### src/rtl/hvac_mode_scheduler_pkg.sv
// hvac_pkg: shared types, default thresholds and width helper for the HVAC
// mode scheduler.
//   hvac_state_t : FSM state encoding, also exported on the debug port
//   *_DEF        : default thresholds and dwell lengths
//   max3()       : largest of three values, used to size the dwell timer
package hvac_pkg;

    localparam int unsigned TEMP_W  = 5;
    localparam int unsigned STATE_W = 2;

    typedef enum logic [STATE_W-1:0] {
        IDLE    = 2'd0,
        HEAT    = 2'd1,
        COOL    = 2'd2,
        LOCKOUT = 2'd3
    } hvac_state_t;

    localparam int unsigned HEAT_ON_DEF  = 18;
    localparam int unsigned HEAT_OFF_DEF = 20;
    localparam int unsigned COOL_ON_DEF  = 22;
    localparam int unsigned COOL_OFF_DEF = 20;
    localparam int unsigned MIN_ON_DEF   = 4;
    localparam int unsigned MIN_OFF_DEF  = 3;
    localparam int unsigned MAX_RUN_DEF  = 64;

    function automatic int unsigned max3(input int unsigned a,
                                         input int unsigned b,
                                         input int unsigned c);
        int unsigned m;
        m = (a > b) ? a : b;
        return (m > c) ? m : c;
    endfunction

endpackage

### src/rtl/hvac_mode_scheduler_if.sv
// hvac_mode_scheduler_if: control inputs and actuator/status outputs of the
// HVAC mode scheduler.
//   enable, temperature            : driven by the master (temperature pins)
//   heating, cooling, state, fault : driven by the slave (scheduler)
interface hvac_mode_scheduler_if;
    import hvac_pkg::*;

    logic                enable;
    logic [TEMP_W-1:0]   temperature;
    logic                heating;
    logic                cooling;
    hvac_state_t         state;
    logic                fault;

    modport master (
        output enable, temperature,
        input  heating, cooling, state, fault
    );

    modport slave (
        input  enable, temperature,
        output heating, cooling, state, fault
    );

endinterface

### src/rtl/hvac_mode_scheduler_dwell_timer.sv
// hvac_dwell_timer: saturating up-counter measuring cycles spent in the
// current FSM state.
//   clk, rst      : clock, asynchronous active-high reset
//   clear         : zero the count (state change)
//   count         : advance the count by one
//   min_on_done   : MIN_ON cycles spent, counting the current one
//   min_off_done  : MIN_OFF cycles spent, counting the current one
//   max_run_hit   : MAX_RUN cycles spent; constant 0 when MAX_RUN is 0
module hvac_dwell_timer #(
    parameter int unsigned TW      = 3,
    parameter int unsigned MIN_ON  = 4,
    parameter int unsigned MIN_OFF = 3,
    parameter int unsigned MAX_RUN = 0
) (
    input  logic clk,
    input  logic rst,
    input  logic clear,
    input  logic count,
    output logic min_on_done,
    output logic min_off_done,
    output logic max_run_hit
);

    logic [TW-1:0] count_q;

    // Saturating counter; holds at all-ones
    always_ff @(posedge clk or posedge rst) begin
        if (rst) begin
            count_q <= '0;
        end else if (clear) begin
            count_q <= '0;
        end else if (count && (count_q != {TW{1'b1}})) begin
            count_q <= count_q + TW'(1);
        end
    end

    // The count reads 0 during the first cycle in a state, so N cycles are
    // complete (including the current one) once the count reaches N-1.
    assign min_on_done  = (count_q >= TW'(MIN_ON - 1));
    assign min_off_done = (count_q >= TW'(MIN_OFF - 1));
    assign max_run_hit  = (MAX_RUN != 0) && (count_q >= TW'(MAX_RUN - 1));

endmodule

### src/rtl/hvac_mode_scheduler.sv
// hvac_mode_scheduler: heat/cool actuator sequencer with hysteresis, minimum
// run time, post-run lockout and forced stop on enable loss.
//   clk, rst              : clock, asynchronous active-high reset
//   bus.enable            : run permission; low forces both actuators off
//   bus.temperature       : unsigned 5-bit temperature code
//   bus.heating/cooling   : registered actuator drives, decoded from next state
//   bus.state             : current FSM state (debug)
//   bus.fault             : sticky watchdog fault
// Optional feature: define HVAC_WATCHDOG_EN to bound runs to MAX_RUN cycles;
// a tripped watchdog parks the FSM in LOCKOUT with fault=1 until reset.
module hvac_mode_scheduler
    import hvac_pkg::*;
#(
    parameter int unsigned HEAT_ON  = HEAT_ON_DEF,
    parameter int unsigned HEAT_OFF = HEAT_OFF_DEF,
    parameter int unsigned COOL_ON  = COOL_ON_DEF,
    parameter int unsigned COOL_OFF = COOL_OFF_DEF,
    parameter int unsigned MIN_ON   = MIN_ON_DEF,
    parameter int unsigned MIN_OFF  = MIN_OFF_DEF,
    parameter int unsigned MAX_RUN  = MAX_RUN_DEF
) (
    input  logic                  clk,
    input  logic                  rst,
    hvac_mode_scheduler_if.slave  bus
);

`ifdef HVAC_WATCHDOG_EN
    localparam bit          WATCHDOG_EN = 1'b1;
`else
    localparam bit          WATCHDOG_EN = 1'b0;
`endif
    // Without the watchdog the run limit is zero, so it neither sizes the
    // timer nor ever fires.
    localparam int unsigned RUN_LIMIT = WATCHDOG_EN ? MAX_RUN : 0;
    localparam int unsigned TW        = $clog2(max3(MIN_ON, MIN_OFF, RUN_LIMIT) + 1);

    localparam logic [TEMP_W-1:0] HEAT_ON_T  = TEMP_W'(HEAT_ON);
    localparam logic [TEMP_W-1:0] HEAT_OFF_T = TEMP_W'(HEAT_OFF);
    localparam logic [TEMP_W-1:0] COOL_ON_T  = TEMP_W'(COOL_ON);
    localparam logic [TEMP_W-1:0] COOL_OFF_T = TEMP_W'(COOL_OFF);

    hvac_state_t state_q, state_d;
    logic        heating_q, heating_d;
    logic        cooling_q, cooling_d;
    logic        fault_q, fault_d;
    logic        min_on_done, min_off_done, max_run_hit;

    hvac_dwell_timer #(
        .TW      (TW),
        .MIN_ON  (MIN_ON),
        .MIN_OFF (MIN_OFF),
        .MAX_RUN (RUN_LIMIT)
    ) u_timer (
        .clk          (clk),
        .rst          (rst),
        .clear        (state_d != state_q),
        .count        (1'b1),
        .min_on_done  (min_on_done),
        .min_off_done (min_off_done),
        .max_run_hit  (max_run_hit)
    );

    // State and output registers
    always_ff @(posedge clk or posedge rst) begin
        if (rst) begin
            state_q   <= IDLE;
            heating_q <= 1'b0;
            cooling_q <= 1'b0;
            fault_q   <= 1'b0;
        end else begin
            state_q   <= state_d;
            heating_q <= heating_d;
            cooling_q <= cooling_d;
            fault_q   <= fault_d;
        end
    end

    // Next-state logic; heat<->cool always passes through LOCKOUT and IDLE
    always_comb begin
        state_d = state_q;
        fault_d = fault_q;
        case (state_q)
            IDLE: begin
                if (bus.enable && (bus.temperature <= HEAT_ON_T)) begin
                    state_d = HEAT;
                end else if (bus.enable && (bus.temperature >= COOL_ON_T)) begin
                    state_d = COOL;
                end
            end
            HEAT: begin
                if (!bus.enable) begin
                    state_d = LOCKOUT;
                end else if (max_run_hit) begin
                    state_d = LOCKOUT;
`ifdef HVAC_WATCHDOG_EN
                    fault_d = 1'b1;
`endif
                end else if (min_on_done && (bus.temperature >= HEAT_OFF_T)) begin
                    state_d = LOCKOUT;
                end
            end
            COOL: begin
                if (!bus.enable) begin
                    state_d = LOCKOUT;
                end else if (max_run_hit) begin
                    state_d = LOCKOUT;
`ifdef HVAC_WATCHDOG_EN
                    fault_d = 1'b1;
`endif
                end else if (min_on_done && (bus.temperature <= COOL_OFF_T)) begin
                    state_d = LOCKOUT;
                end
            end
            LOCKOUT: begin
                // A latched fault pins the FSM here until reset
                if (!fault_q && min_off_done) begin
                    state_d = IDLE;
                end
            end
            default: state_d = IDLE;
        endcase
    end

    // Actuator decode from next state, so outputs track the decision edge
    always_comb begin
        heating_d = (state_d == HEAT);
        cooling_d = (state_d == COOL);
    end

    assign bus.heating = heating_q;
    assign bus.cooling = cooling_q;
    assign bus.state   = state_q;
    assign bus.fault   = fault_q;

endmodule

### src/flat_wrapper.sv
// flat-port wrapper written by rule: the top's interface ports become plain ports
module hvac_mode_scheduler_flat import hvac_pkg::*;
#(
    parameter int unsigned HEAT_ON  = HEAT_ON_DEF,
    parameter int unsigned HEAT_OFF = HEAT_OFF_DEF,
    parameter int unsigned COOL_ON  = COOL_ON_DEF,
    parameter int unsigned COOL_OFF = COOL_OFF_DEF,
    parameter int unsigned MIN_ON   = MIN_ON_DEF,
    parameter int unsigned MIN_OFF  = MIN_OFF_DEF,
    parameter int unsigned MAX_RUN  = MAX_RUN_DEF
)
  (clk, rst, bus_enable, bus_temperature, bus_heating, bus_cooling, bus_state, bus_fault);
  hvac_mode_scheduler_if bus_i ();
  input  logic clk;
  input  logic rst;
  input wire logic [$bits(bus_i.enable)-1:0] bus_enable;
  input wire logic [$bits(bus_i.temperature)-1:0] bus_temperature;
  output wire logic [$bits(bus_i.heating)-1:0] bus_heating;
  output wire logic [$bits(bus_i.cooling)-1:0] bus_cooling;
  output wire logic [$bits(bus_i.state)-1:0] bus_state;
  output wire logic [$bits(bus_i.fault)-1:0] bus_fault;
  assign bus_i.enable = bus_enable;
  assign bus_i.temperature = bus_temperature;
  assign bus_heating = bus_i.heating;
  assign bus_cooling = bus_i.cooling;
  assign bus_state = bus_i.state;
  assign bus_fault = bus_i.fault;
  hvac_mode_scheduler #(.HEAT_ON(HEAT_ON), .HEAT_OFF(HEAT_OFF), .COOL_ON(COOL_ON), .COOL_OFF(COOL_OFF), .MIN_ON(MIN_ON), .MIN_OFF(MIN_OFF), .MAX_RUN(MAX_RUN)) u_core (.clk(clk), .rst(rst), .bus(bus_i));
endmodule
### config.mk
export PLATFORM = ihp-sg13g2
export DESIGN_NAME = hvac_mode_scheduler_flat
export DESIGN_NICKNAME = d
export VERILOG_FILES = /design/src/rtl/hvac_mode_scheduler_pkg.sv /design/src/rtl/hvac_mode_scheduler_if.sv /design/src/rtl/hvac_mode_scheduler_dwell_timer.sv /design/src/rtl/hvac_mode_scheduler.sv /design/src/flat_wrapper.sv
export SDC_FILE = /design/constraint.sdc
export NUM_CORES = 1
export LEC_CHECK = 0
export BUFFER_PORTS_ARGS = -buffer_cell sg13g2_buf_4
export CAP_MARGIN = 20
export CELL_PAD_IN_SITES_DETAIL_PLACEMENT = 2
export CELL_PAD_IN_SITES_GLOBAL_PLACEMENT = 2
export CORE_AREA = 20 20 83 86
export CTS_CLUSTER_SIZE = 6
export DETAILED_ROUTE_END_ITERATION = 12
export DIE_AREA = 0 0 103 106
export PLACE_DENSITY = 0.53
export SYNTH_ARGS = -nofsm -noshare
export SYNTH_HDL_FRONTEND = slang
export SYNTH_SLANG_ARGS = --single-unit
### constraint.sdc
create_clock -name clk -period 1.15 [get_ports clk]
set_clock_uncertainty 0.2 [all_clocks]
set_input_delay 0.0575 -clock clk [delete_from_list [all_inputs] [get_ports clk]]
set_output_delay 0.0575 -clock clk [all_outputs]
set_load 0.03 [all_outputs]
Word-level counts from Yosys, hierarchy flattened
Cells that the tools add are included.
{"block": "word_totals", "register_bits": 7, "latch_bits": 0, "mem_bits_rw": 0, "romBits": 0, "in_bits": 8, "output_inout_bits": 5, "word_cells": 34, "mem_count": 0}
{"block": "op_classes", "add_sub_neg": 1, "multipliers": 0, "n_div": 0, "order_cmp": 6, "eq_ne": 7, "n_shift": 0, "mux": 10, "n_bitwise": 0, "n_reduce_logical": 6}
{"operator": "$mux W2", "n": 7}
{"operator": "$ge A5 B5 Y1 const B", "n": 2}
{"operator": "$le A5 B5 Y1 const B", "n": 2}
{"operator": "$pmux W2 S4", "n": 1}
{"operator": "$eq A2 B2 Y1 const B", "n": 3}
{"operator": "$ge A3 B2 Y1 const B", "n": 2}
{"operator": "$mux W3", "n": 2}
{"operator": "$eq A2 B1 Y1 const B", "n": 2}
{"operator": "$logic_and A1 B1 Y1", "n": 4}
{"operator": "$add A3 B1 Y3 const B", "n": 1}
{"operator": "$ne A3 B3 Y1 const B", "n": 1}
{"operator": "$logic_not A2 Y1", "n": 1}
{"operator": "$ne A2 B2 Y1", "n": 1}
{"operator": "$reduce_bool A2 Y1", "n": 1}

Longest topological paths before layout
Gate-level depths: netlist of run 1.
{"block": "depth", "depth_word": 7, "mapped_depth": 6}

Modules after synthesis
From an unflattened synthesis of run 1, not the netlist that was laid out.
{"block": "unflattened", "hier_cells": 56, "area_unflattened_um2": 821.9}
{"module": "hvac_mode_scheduler", "instances": 1, "cells_per_inst": 37, "area_per_inst_um2": 513.5, "seq_area_each_um2": 196.0}
{"module": "hvac_dwell_timer", "instances": 1, "cells_per_inst": 19, "area_per_inst_um2": 308.4, "seq_area_each_um2": 147.0}

Worst setup path after synthesis of run 1
Ideal clock, no wire load.
{"block": "synth_path", "path_type": "register to register", "from": "register u_core.state_q[0] (netlist: u_core.bus.state[0])", "to": "register u_core.u_timer.count_q[1]", "setup_ns": 0.125, "arrival_time_ns": 0.907, "setup_slack_ns": -0.082, "stages_incl_launch_ff": 7, "path_buffers": 1, "period_less_slack_ns": 1.232, "cell_sequence": "dfrbpq_1 -> buf_8 -> nand3b_1 -> o21ai_1 -> a21o_1 -> mux4_1 -> nor3_2"}
{"block": "synth_via", "elab_chain_cells": 5, "word_cells_on_any_way": 15, "cone_classes": "4 x eq/ne; 9 x mux; 2 x reduce/logical"}
{"element": "start: declaration", "line_no": "hvac_mode_scheduler.sv:42", "rtl": "hvac_state_t state_q, state_d;"}
{"element": "start signal: assignment", "line_no": "hvac_mode_scheduler.sv:71", "rtl": "state_q <= state_d;"}
{"element": "$mux W2, on equally long branches", "line_no": "hvac_mode_scheduler.sv:110, hvac_mode_scheduler.sv:86, hvac_mode_scheduler.sv:98"}
{"element": "$mux W2, on equally long branches", "line_no": "hvac_mode_scheduler.sv:103, hvac_mode_scheduler.sv:84, hvac_mode_scheduler.sv:91"}
{"element": "$pmux W2 S4", "line_no": "hvac_mode_scheduler.sv:82", "rtl": "case (state_q)"}
{"element": "$ne A2 B2 Y1 *", "line_no": "hvac_mode_scheduler.sv:56", "rtl": ".clear (state_d != state_q),"}
{"element": "$mux W3 or $reduce_bool A2 Y1 (tied branches)"}
{"element": "end signal: assignment", "line_no": "hvac_mode_scheduler_dwell_timer.sv:33", "rtl": "count_q <= count_q + TW'(1);"}
{"element": "end: declaration", "line_no": "hvac_mode_scheduler_dwell_timer.sv:24", "rtl": "logic [TW-1:0] count_q;"}
Every way passes the cells marked *; elsewhere a longest branch is shown, timed or not.
A chain may end at the register's enable or synchronous reset.

Worst setup path in the final report of run 1
{"block": "layout_path", "from": "register u_core.u_timer.count_q[1]", "to": "register u_core.u_timer.count_q[1]"}
{"block": "layout_via", "elab_chain_cells": 7, "word_cells_on_any_way": 16, "cone_classes": "1 x add/sub; 2 x order compare; 2 x eq/ne; 8 x mux; 3 x reduce/logical"}
{"element": "$ge A3 B2 Y1", "line_no": "hvac_mode_scheduler_dwell_timer.sv:39", "rtl": "assign min_on_done = (count_q >= TW'(MIN_ON - 1));"}
{"element": "$logic_and A1 B1 Y1, on equally long branches", "line_no": "hvac_mode_scheduler.sv:110, hvac_mode_scheduler.sv:98"}
{"element": "$mux W2, on equally long branches", "line_no": "hvac_mode_scheduler.sv:110, hvac_mode_scheduler.sv:98"}
{"element": "$mux W2, on equally long branches", "line_no": "hvac_mode_scheduler.sv:103, hvac_mode_scheduler.sv:91"}
{"element": "$pmux W2 S4", "line_no": "hvac_mode_scheduler.sv:82"}
{"element": "$ne A2 B2 Y1", "line_no": "hvac_mode_scheduler.sv:56"}
{"element": "$mux W3 or $reduce_bool A2 Y1 (tied branches)"}
Several ways; a longest one is shown, not always the timed one. The select of a mux whose other input is x is not followed.

==> results.toml, run 1 <==
[status]
outcome = "finished clean"

[place]
portBuffers = 11
hpwlAfterDp_um = 1472
placed_area_sq_um = 961.6
gp_congestion = 0.4678

[yosys]
synthTopCellsByArea = "dfrbpq_1 43%, nor2_1 7.2%, a21oi_1 5.7%"
synth_area_per_cell_sq_um = 15.72
synth_cell_type_count = 21
yosysTopAreaCellShare_pct = 42.76
syn_inst = 51
ys_warn_count = 1
yosysSeqAreaShare_pct = 42.76
syn-num-nets = 59
syn_area_sq_um = 802.0
ys_ff_latch = 7
post-synth-top-area-cell = "dfrbpq_1"

[worst_setup_path]
crit_path_max_fanout = 3
endpoint_kind = "register"
r2r_slack_ns = 0.06
timing_worst_setup_path_type = "reg -> reg"
start_kind = "register"
crit_arrival_ns = 0.93
cp-endpoint = "u_core.u_timer.count_q[1]"
r2r_end = "u_core.u_timer.count_q[1]"
reg2reg_depth = 5
r2r_start = "u_core.u_timer.count_q[1]"
crit_required_ns = 0.99
cp-startpoint = "u_core.u_timer.count_q[1]"

[global_route]
grt_pass1_vias = 440
antenna_found_initial = 0
grt_pass1_wl_um = 2988
grtUsageTotal_pct = 2.524
overflow = 0
grt_start_max_net_pins = 9

[clock_tree]
cts_tree = "done"
cts-root-buf = "buf_2"
numClockSinks = 7
numCtsBuffers = 3
path_clk_slew_ns = 0.05
cts_max_path_buffers = 2
clock_latency_ns = 0.15
cts_hold_buf = 0
htreeDepth = 1

[sta]
fmax_mhz = 919.4
drv_fanout = 0
rsz0062_at_grt = "no"
layout_min_cycle_time_ns = 1.088
setup_viol = 0
worst_pin_slew_ns = 0.2206
drv_slew = 0
max_slew_margin_pct = 91.20
post-route-period-util_pct = 94.58
hold_violations = 0

[route]
drc = 0
dr_wl_metal4_um = 15
drt_iter0_markers = 15
via_count = 412
metal2_length_um = 1111
routedWlPerCell_um = 25.06
wl_metal3_um = 652
final_antenna_net_count = 0
dr.pass1.iters = 4
vias_per_cell = 5.803
routed_wl_um = 1779

[finish]
area_growth_pct = 29.19
final_nets = 80
drive_gt1_share_pct = 33.80
final_common_cell = "buf_4"
final_cell_mix = "11 x buf_4, 8 x nor2_1, 6 x buf_1"
antenna_cells = 0
final_util_pct = 27.45
fin_area_sq_um = 1036

[power]
seqPwrFrac_pct = 49.1
swShare_pct = 30.84
peakVddDrop_mv = 1.651
switchingPower_w = 0.0003374
power.leakage_nw = 173.6
p_per_area_nw_per_um2 = 1056
internal-power_w = 0.0007563
clkPwrFrac_pct = 10.3
pwr-share-comb_pct = 40.6
p_total_w = 0.001094

[floorplanning]
io_pins = 13
die_w_um = 103
fp.dieH_um = 106
n_tap_cell = 0
fp.dieArea_sq_um = 10920
row_count = 16
start_util_pct = 21.25
core-area_sq_um = 3774

[job]
maxCapViolCount = 0

[min_path]
hold_class = "in -> reg"
[state kept, by name, indices dropped and copies added, names as in the netlist]
signal	flops
u_core.u_timer.count_q	3
u_core.bus.state	2
u_core.bus.cooling	1
u_core.bus.heating	1
[per-layer routing]
layer   vias to the layer above  GRT usage (%)  part of all wire, %
Metal1                      218              -                    -
Metal2                      190          7.310                   62
Metal3                        4          3.390                   37
Metal4                        0              0                 0.84
Metal5                        -              0                    0
[area by class of cell]
class                   count  area, sq um
clock inverters             1        5.443
flip-flops and latches      7        350.2
repair buffers             18        212.3
clock buffers               3        27.22
tie cells                   1        7.258
fillers                   279         2738
multi-input cells          38        417.3
inverters                   3        16.33
[synthesized netlist by cell type (all sizes together)]
master	number
nor2	8
dfrbpq	7
a21oi	5
nand2	5
and3	3
inv	3
o21ai	3
or2	3
a21o	2
buf	2
mux2	2
a221oi	1
and2	1
mux4	1
nand2b	1
nand3b	1
nor2b	1
nor3	1
tielo	1
[worst min path at each step]
stage	start	endpoint	slack, ns	cells past startpoint
6_report	bus_enable	u_core.bus.heating	0.008	4
4_1_cts	bus_enable	u_core.bus.heating	0.008	4
3_3_place_gp	u_core.bus.cooling	bus_cooling	0.1	1
5_1_grt	bus_enable	u_core.bus.heating	0.03	4
3_5_place_dp	u_core.bus.cooling	bus_cooling	0.1	1
2_1_floorplan	bus_enable	u_core.bus.state[1]	0.04	3
[power groups by stage]
stage	Sequential, W	Combinational, W	Clock (W)
6_report	0.000537	0.000444	0.000113
5_1_grt	0.000546	0.000490	0.000129
4_1_cts	0.000528	0.000425	0.000117
3_5_place_dp	0.000534	0.000418	0
3_3_place_gp	0.000532	0.000417	0
2_1_floorplan	0.000567	0.000250	0
[kinds of logic (layout without fill, tap and decap cells)]
kind of cell    Yosys count  after routing  share of synthesized area, %
simple gates             24             24                         26.92
other cells               1              1                        0.9050
mux                       3              3                         9.502
buf+inv                   5             25                         5.882
flops                     7              7                         42.76
compound gates           11             11                         14.03
[worst max-delay path, cell delays in order, from the launching register on]
cell      delay, ns
dfrbpq_2       0.20
nand2_2        0.06
a221oi_1       0.16
buf_1          0.10
mux4_1         0.20
nor3_2         0.05
[what timing repair did]
item                       4_1_cts  5_1_grt
cloned                           0        0
setup buffers                    1        2
pin swaps                        1        2
setup endpoints to repair        3        5
resized for setup                0        7
[through the flow]
step | setup WS (ns) | hold WS, ns | cells | TNS [ns]
after global routing | 0.003175 | 0.02946 | 71 | 0
after floorplan | 0.007578 | 0.03986 | 51 | 0
after global placement | 0.03155 | 0.09911 | 64 | 0
after detailed placement | -0.0007727 | 0.09891 | 64 | -0.0007727
after CTS | 0.02281 | 0.008306 | 69 | 0
final | 0.06235 | 0.007653 | 71 | 0
Note: power is estimated with default switching activity, not from simulation.
==> run 2, diff against run 1 <==
CTS_BUF_LIST = sg13g2_buf_16   (was unset)
==> run 2 against run 1 <==
Against the previous run:
- non-clock buffer count unchanged
- sequential share of layout area fell by 3.4 points
- core utilization is 3.0 points higher
- worst setup slack better by 0.014 ns
- clock-buffer cell count unchanged
- first-iteration DRC count is 20% higher
- critical endpoint unchanged
- largest cell class unchanged
==> results.toml, run 2 (synthesis results as in run 1) <==
[status]
outcome = "finished clean"

[finish]
layoutNonFillerInstCount = 71
drive_gt1_share_pct = 35.21
final_nets = 80
largest_reg_flops = 3
final_cell_mix = "11 x buf_4, 7 x nor2_1, 6 x buf_1"
final_common_cell = "buf_4"
area_growth_pct = 43.44
regMostFlops = "u_core.u_timer.count_q"
antenna_cells = 0
num-fill-cells = 269

[route]
final_antenna_net_count = 0
wl_metal3_um = 636
via_count = 408
routedWlPerCell_um = 24.93
routed_wl_um = 1770
drt_iter0_markers = 18
vias_per_cell = 5.746
dr_wl_metal4_um = 24
drc = 0
dr.pass1.iters = 4
metal2_length_um = 1109

[floorplanning]
n_tap_cell = 0
start_util_pct = 21.25
die_w_um = 103
core-area_sq_um = 3774
io_pins = 13
fp.dieH_um = 106
row_count = 16
fp.dieArea_sq_um = 10920

[sta]
layout_min_cycle_time_ns = 1.074
worst_pin_slew_ns = 0.2163
drv_fanout = 0
timing.setup.tns_ns = 0
drv_slew = 0
rsz0062_at_grt = "yes"
hold_violations = 0
setup_viol = 0
max_slew_margin_pct = 91.37
fmax_mhz = 931.2
post-route-period-util_pct = 93.38

[worst_setup_path]
r2r_slack_ns = 0.08
cp-startpoint = "u_core.bus.state[0]"
timing_worst_setup_path_type = "reg -> reg"
r2r_start = "u_core.bus.state[0]"
start_kind = "register"
crit_required_ns = 0.94
crit_path_max_fanout = 3
reg2reg_depth = 5
endpoint_kind = "register"
r2r_end = "u_core.u_timer.count_q[1]"
crit_arrival_ns = 0.86

[clock_tree]
numCtsBuffers = 3
numClockSinks = 7
cts_hold_buf = 0
cts_tree = "done"
cts_max_path_buffers = 2
clock_latency_ns = 0.12
path_clk_slew_ns = 0.02
htreeDepth = 1
cts-root-buf = "buf_16"

[place]
hpwlAfterDp_um = 1472
portBuffers = 11
placed_cells = 64
gp_congestion = 0.4678

[global_route]
grt_pass1_wl_um = 2980
grt_start_max_net_pins = 9
antenna_found_initial = 0
grt_pass1_vias = 438
grtUsageTotal_pct = 2.524
overflow = 0

[power]
peakVddDrop_mv = 1.654
p_per_area_nw_per_um2 = 1277
power.leakage_nw = 170.1

[min_path]
hold_class = "in -> reg"
holdPathEnd = "u_core.bus.heating"
hp-start = "bus_enable"
worstHoldPathCells = 4

[job]
maxCapViolCount = 0
run 2: cell count changes in the layout (fill, tap and decap cells not counted):
cell and change:
nor2_2 +1, a21oi_1 -1, nor2b_1 +1, nor2b_2 -1, buf_16 +3, a21oi_2 +1
buf_2 -3, nor2_1 -1
run 2: worst max-delay path by stage:
stage,end,slack [ns],depth (start not counted)
after floorplan,u_core.u_timer.count_q[1],0.008,6
after global placement,u_core.u_timer.count_q[1],0.03,4
after global routing,u_core.u_timer.count_q[1],-0.005,5
final,u_core.u_timer.count_q[1],0.08,5
after detailed placement,u_core.u_timer.count_q[1],-0.0008,4
after CTS,u_core.u_timer.count_q[1],0.003,4
run 2: per-stage QoR:
| step | total power (W) | setup slack (ns) | area, sq um | hold WS, ns | utilization, % |
|---|---|---|---|---|---|
| after floorplan | 0.0008173 | 0.007578 | 803.8 | 0.03986 | - |
| after global placement | 0.0009489 | 0.03155 | 961.6 | 0.09911 | 25.48 |
| after detailed placement | 0.0009516 | -0.0007727 | 961.6 | 0.09891 | 25.48 |
| after CTS | 0.001434 | 0.003486 | 1103 | 0.04536 | 29.23 |
| after global routing | 0.001551 | -0.004639 | 1150 | 0.07518 | 30.48 |
| final | 0.001469 | 0.07617 | 1150 | 0.04337 | 30.48 |
run 2: metal layers:
metal   track usage (%)  share of wire (%)
Metal5                0                  0
Metal4                0                1.4
Metal3            3.357                 36
Metal2            7.356                 63
run 2: cell type report:
class | instances | area (sq um) | area share (%)
multi-input combinational | 38 | 422.8 | 36.75
sequential | 7 | 350.2 | 30.44
timing repair buffer | 18 | 212.3 | 18.45
clock buffer | 3 | 136.1 | 11.83
inverter | 3 | 16.33 | 1.420
tie | 1 | 7.258 | 0.6309
clock inverter | 1 | 5.443 | 0.4732
run 2: where the power goes:
part	switching (W)	total [W]	internal [W]
clock network	0.0000925	0.000474	0.000381
logic	0.000223	0.000450	0.000227
registers	0.0000634	0.000545	0.000481
run 2: worst max-delay path, cell delays in order (launching register included):
cell      delay, ns
dfrbpq_2       0.18
nand3b_1       0.08
o21ai_1        0.06
a21o_1         0.11
mux4_1         0.22
nor3_2         0.08
run 2: repair_timing:
item,CTS,global route
setup endpoints to repair,3,4
pin swaps,1,2
gates resized for setup,0,8
setup buffers,0,3
==> run 3, diff against run 2 <==
ABC_AREA = 1   (was unset)
PLACE_DENSITY = 0.54   (was 0.53)
==> run 3 against run 2 <==
Against the previous run:
- synthesized cell count is 14% higher
- sequential share of layout area up 0.35 points
- synthesized area is 5.0% lower
- fmax is 1.4% lower
- critical endpoint is now u_core.u_timer.count_q[2]
==> results.toml, run 3 <==
[status]
outcome = "finished clean"

[sta]
rsz0062_at_grt = "yes"
drv_slew = 0
worst_pin_slew_ns = 0.1780
max_slew_margin_pct = 92.90
hold_violations = 0
layout_min_cycle_time_ns = 1.089
post-route-period-util_pct = 94.68
hold_slack_ns = 0.08377
timing.setup.tns_ns = 0
drv_fanout = 0
fmax_mhz = 918.4
setup_viol = 0

[finish]
final_nets = 88
final_common_cell = "buf_4"
area_growth_pct = 46.90
seq_area_sq_um = 344.7
antenna_cells = 0
final_util_pct = 29.66
multi_input_area_sq_um = 328.4
fin_area_sq_um = 1119
num-fill-cells = 282
final_cell_mix = "11 x buf_4, 10 x inv_1, 8 x nand2_1, 6 x buf_1, 6 x dfrbpq_1"
largest_reg_flops = 3
drive_gt1_share_pct = 32.91
regMostFlops = "u_core.u_timer.count_q"

[power]
p_per_area_nw_per_um2 = 1336
peakVddDrop_mv = 3.101
power.leakage_nw = 169.5

[worst_setup_path]
crit_required_ns = 0.93
crit_arrival_ns = 0.87
cp_slowest_cell = "dfrbpq_2"
cpPeakStageDelay_ns = 0.19
reg2reg_depth = 7
crit_chain = "a21oi_2 > a21oi_1 > nand2b_1 > inv_2 > o21ai_1 > nand2_2 > nor3_1"
crit_path_max_fanout = 4
timing_worst_setup_path_type = "reg -> reg"
endpoint_kind = "register"
start_kind = "register"

[floorplanning]
n_tap_cell = 0
fp.dieArea_sq_um = 10920
fp.dieH_um = 106
row_count = 16
start_util_pct = 20.19
io_pins = 13
die_w_um = 103
core-area_sq_um = 3774

[global_route]
grt_pass1_wl_um = 2786
overflow = 0
antenna_found_initial = 0
grt_pass1_vias = 470
grt_start_max_net_pins = 8
grtUsageTotal_pct = 2.428

[clock_tree]
cts_max_path_buffers = 2
htreeDepth = 1
numCtsBuffers = 3
cts_setup_buffers = 0
cts-root-buf = "buf_16"
cts_tree = "done"
numClockSinks = 7
clock_latency_ns = 0.12
path_clk_slew_ns = 0.02

[yosys]
ys_ff_latch = 7
synth_common_cells = "9 x inv_1, 9 x nand2_1, 7 x dfrbpq_1, 5 x a21oi_1, 5 x nor2_1"
syn_inst = 58
synth_cell_type_count = 17
post-synth-top-area-cell = "dfrbpq_1"
syn_area_sq_um = 762.0
ys_warn_count = 1
synth_ff_type = "dfrbpq_1"
yosysTopAreaCellShare_pct = 45.00
synth_area_per_cell_sq_um = 13.14
synthTopCellsByArea = "dfrbpq_1 45%, nand2_1 8.6%, inv_1 6.4%"
syn-num-nets = 66
yosysSeqAreaShare_pct = 45.00

[route]
via_count = 388
drt_iter0_markers = 14
dr.pass1.iters = 2
routedWlPerCell_um = 21.32
final_antenna_net_count = 0
routed_wl_um = 1684
drc = 0
vias_per_cell = 4.911

[job]
maxCapViolCount = 0

[place]
gp_congestion = 0.4763
portBuffers = 11
hpwlAfterDp_um = 1502
placed_area_sq_um = 967.1

[min_path]
hold_class = "in -> async"
run 3: kinds of logic (layout without fill, tap and decap cells):
kind of cell	after synthesis	in the layout	synth area share [%]
flops	7	7	45.00
buf+inv	14	35	12.14
other cells	1	1	0.9524
simple gates	26	26	28.57
compound gates	10	10	13.33
run 3: critical path: cells and delay by family, from the launching register on:
| family | cells | cell delay, ns |
|---|---|---|
| buffers and inverters | 1 | 0.03 |
| AO/OA/AOI/OAI | 3 | 0.28 |
| flip-flops | 1 | 0.19 |
| AND/OR/NAND/NOR | 3 | 0.25 |
run 3: layer usage:
metal   GRT usage (%)  part of all wire, %  vias to the layer above  wire length, um
Metal1              -                    -                      229                -
Metal2          6.667                   62                      159             1048
Metal3          3.522                   38                        0              636
Metal4              0                    0                        0                0
Metal5              0                    0                        -                0
run 3: what timing repair did:
action / in CTS / in global routing
cloned: 0 / 0
hold buffers: 0 / 0
gates resized for setup: 1 / 2
endpoints found under the hold margin: 0 / 0
endpoints found under the setup margin: 2 / 3
run 3: through the flow:
stage | cells | power (W) | worst slack (ns)
2_1_floorplan | 58 | 0.0008025 | 0.06378
3_3_place_gp | 75 | 0.001017 | -0.008861
3_5_place_dp | 75 | 0.001023 | -0.009117
4_1_cts | 79 | 0.001503 | 0.007829
5_1_grt | 79 | 0.001601 | -0.03249
6_report | 79 | 0.001496 | 0.06121
run 3: final timing paths:
path                                      startpoint                        end  slack (ns)
min                                              rst  u_core.u_timer.count_q[1]        0.08
max in group asynchronous                        rst  u_core.u_timer.count_q[0]        0.64
min in group clk                          bus_enable        u_core.bus.state[0]        0.12
max reg2reg                u_core.u_timer.count_q[1]  u_core.u_timer.count_q[2]        0.06
min reg2reg                u_core.u_timer.count_q[2]  u_core.u_timer.count_q[0]        0.14
max                        u_core.u_timer.count_q[1]  u_core.u_timer.count_q[2]        0.06
run 3: layout make-up:
| cell class | instances | share of cell area (%) |
|---|---|---|
| Timing Repair Buffer | 18 | 18.96 |
| Tie cell | 1 | 0.6483 |
| Clock inverter | 1 | 0.4862 |
| Sequential cell | 7 | 30.79 |
| Clock buffer | 3 | 12.16 |
| Inverter | 13 | 7.618 |
| Multi-Input combinational cell | 36 | 29.34 |
run 3: power breakdown:
part / switching, W / total (W) / internal (W)
Combinational: 0.000286 / 0.000489 / 0.000203
Sequential: 0.0000459 / 0.000537 / 0.000491
Clock: 0.0000893 / 0.000470 / 0.000381
Total: 0.000421 / 0.00150 / 0.00107
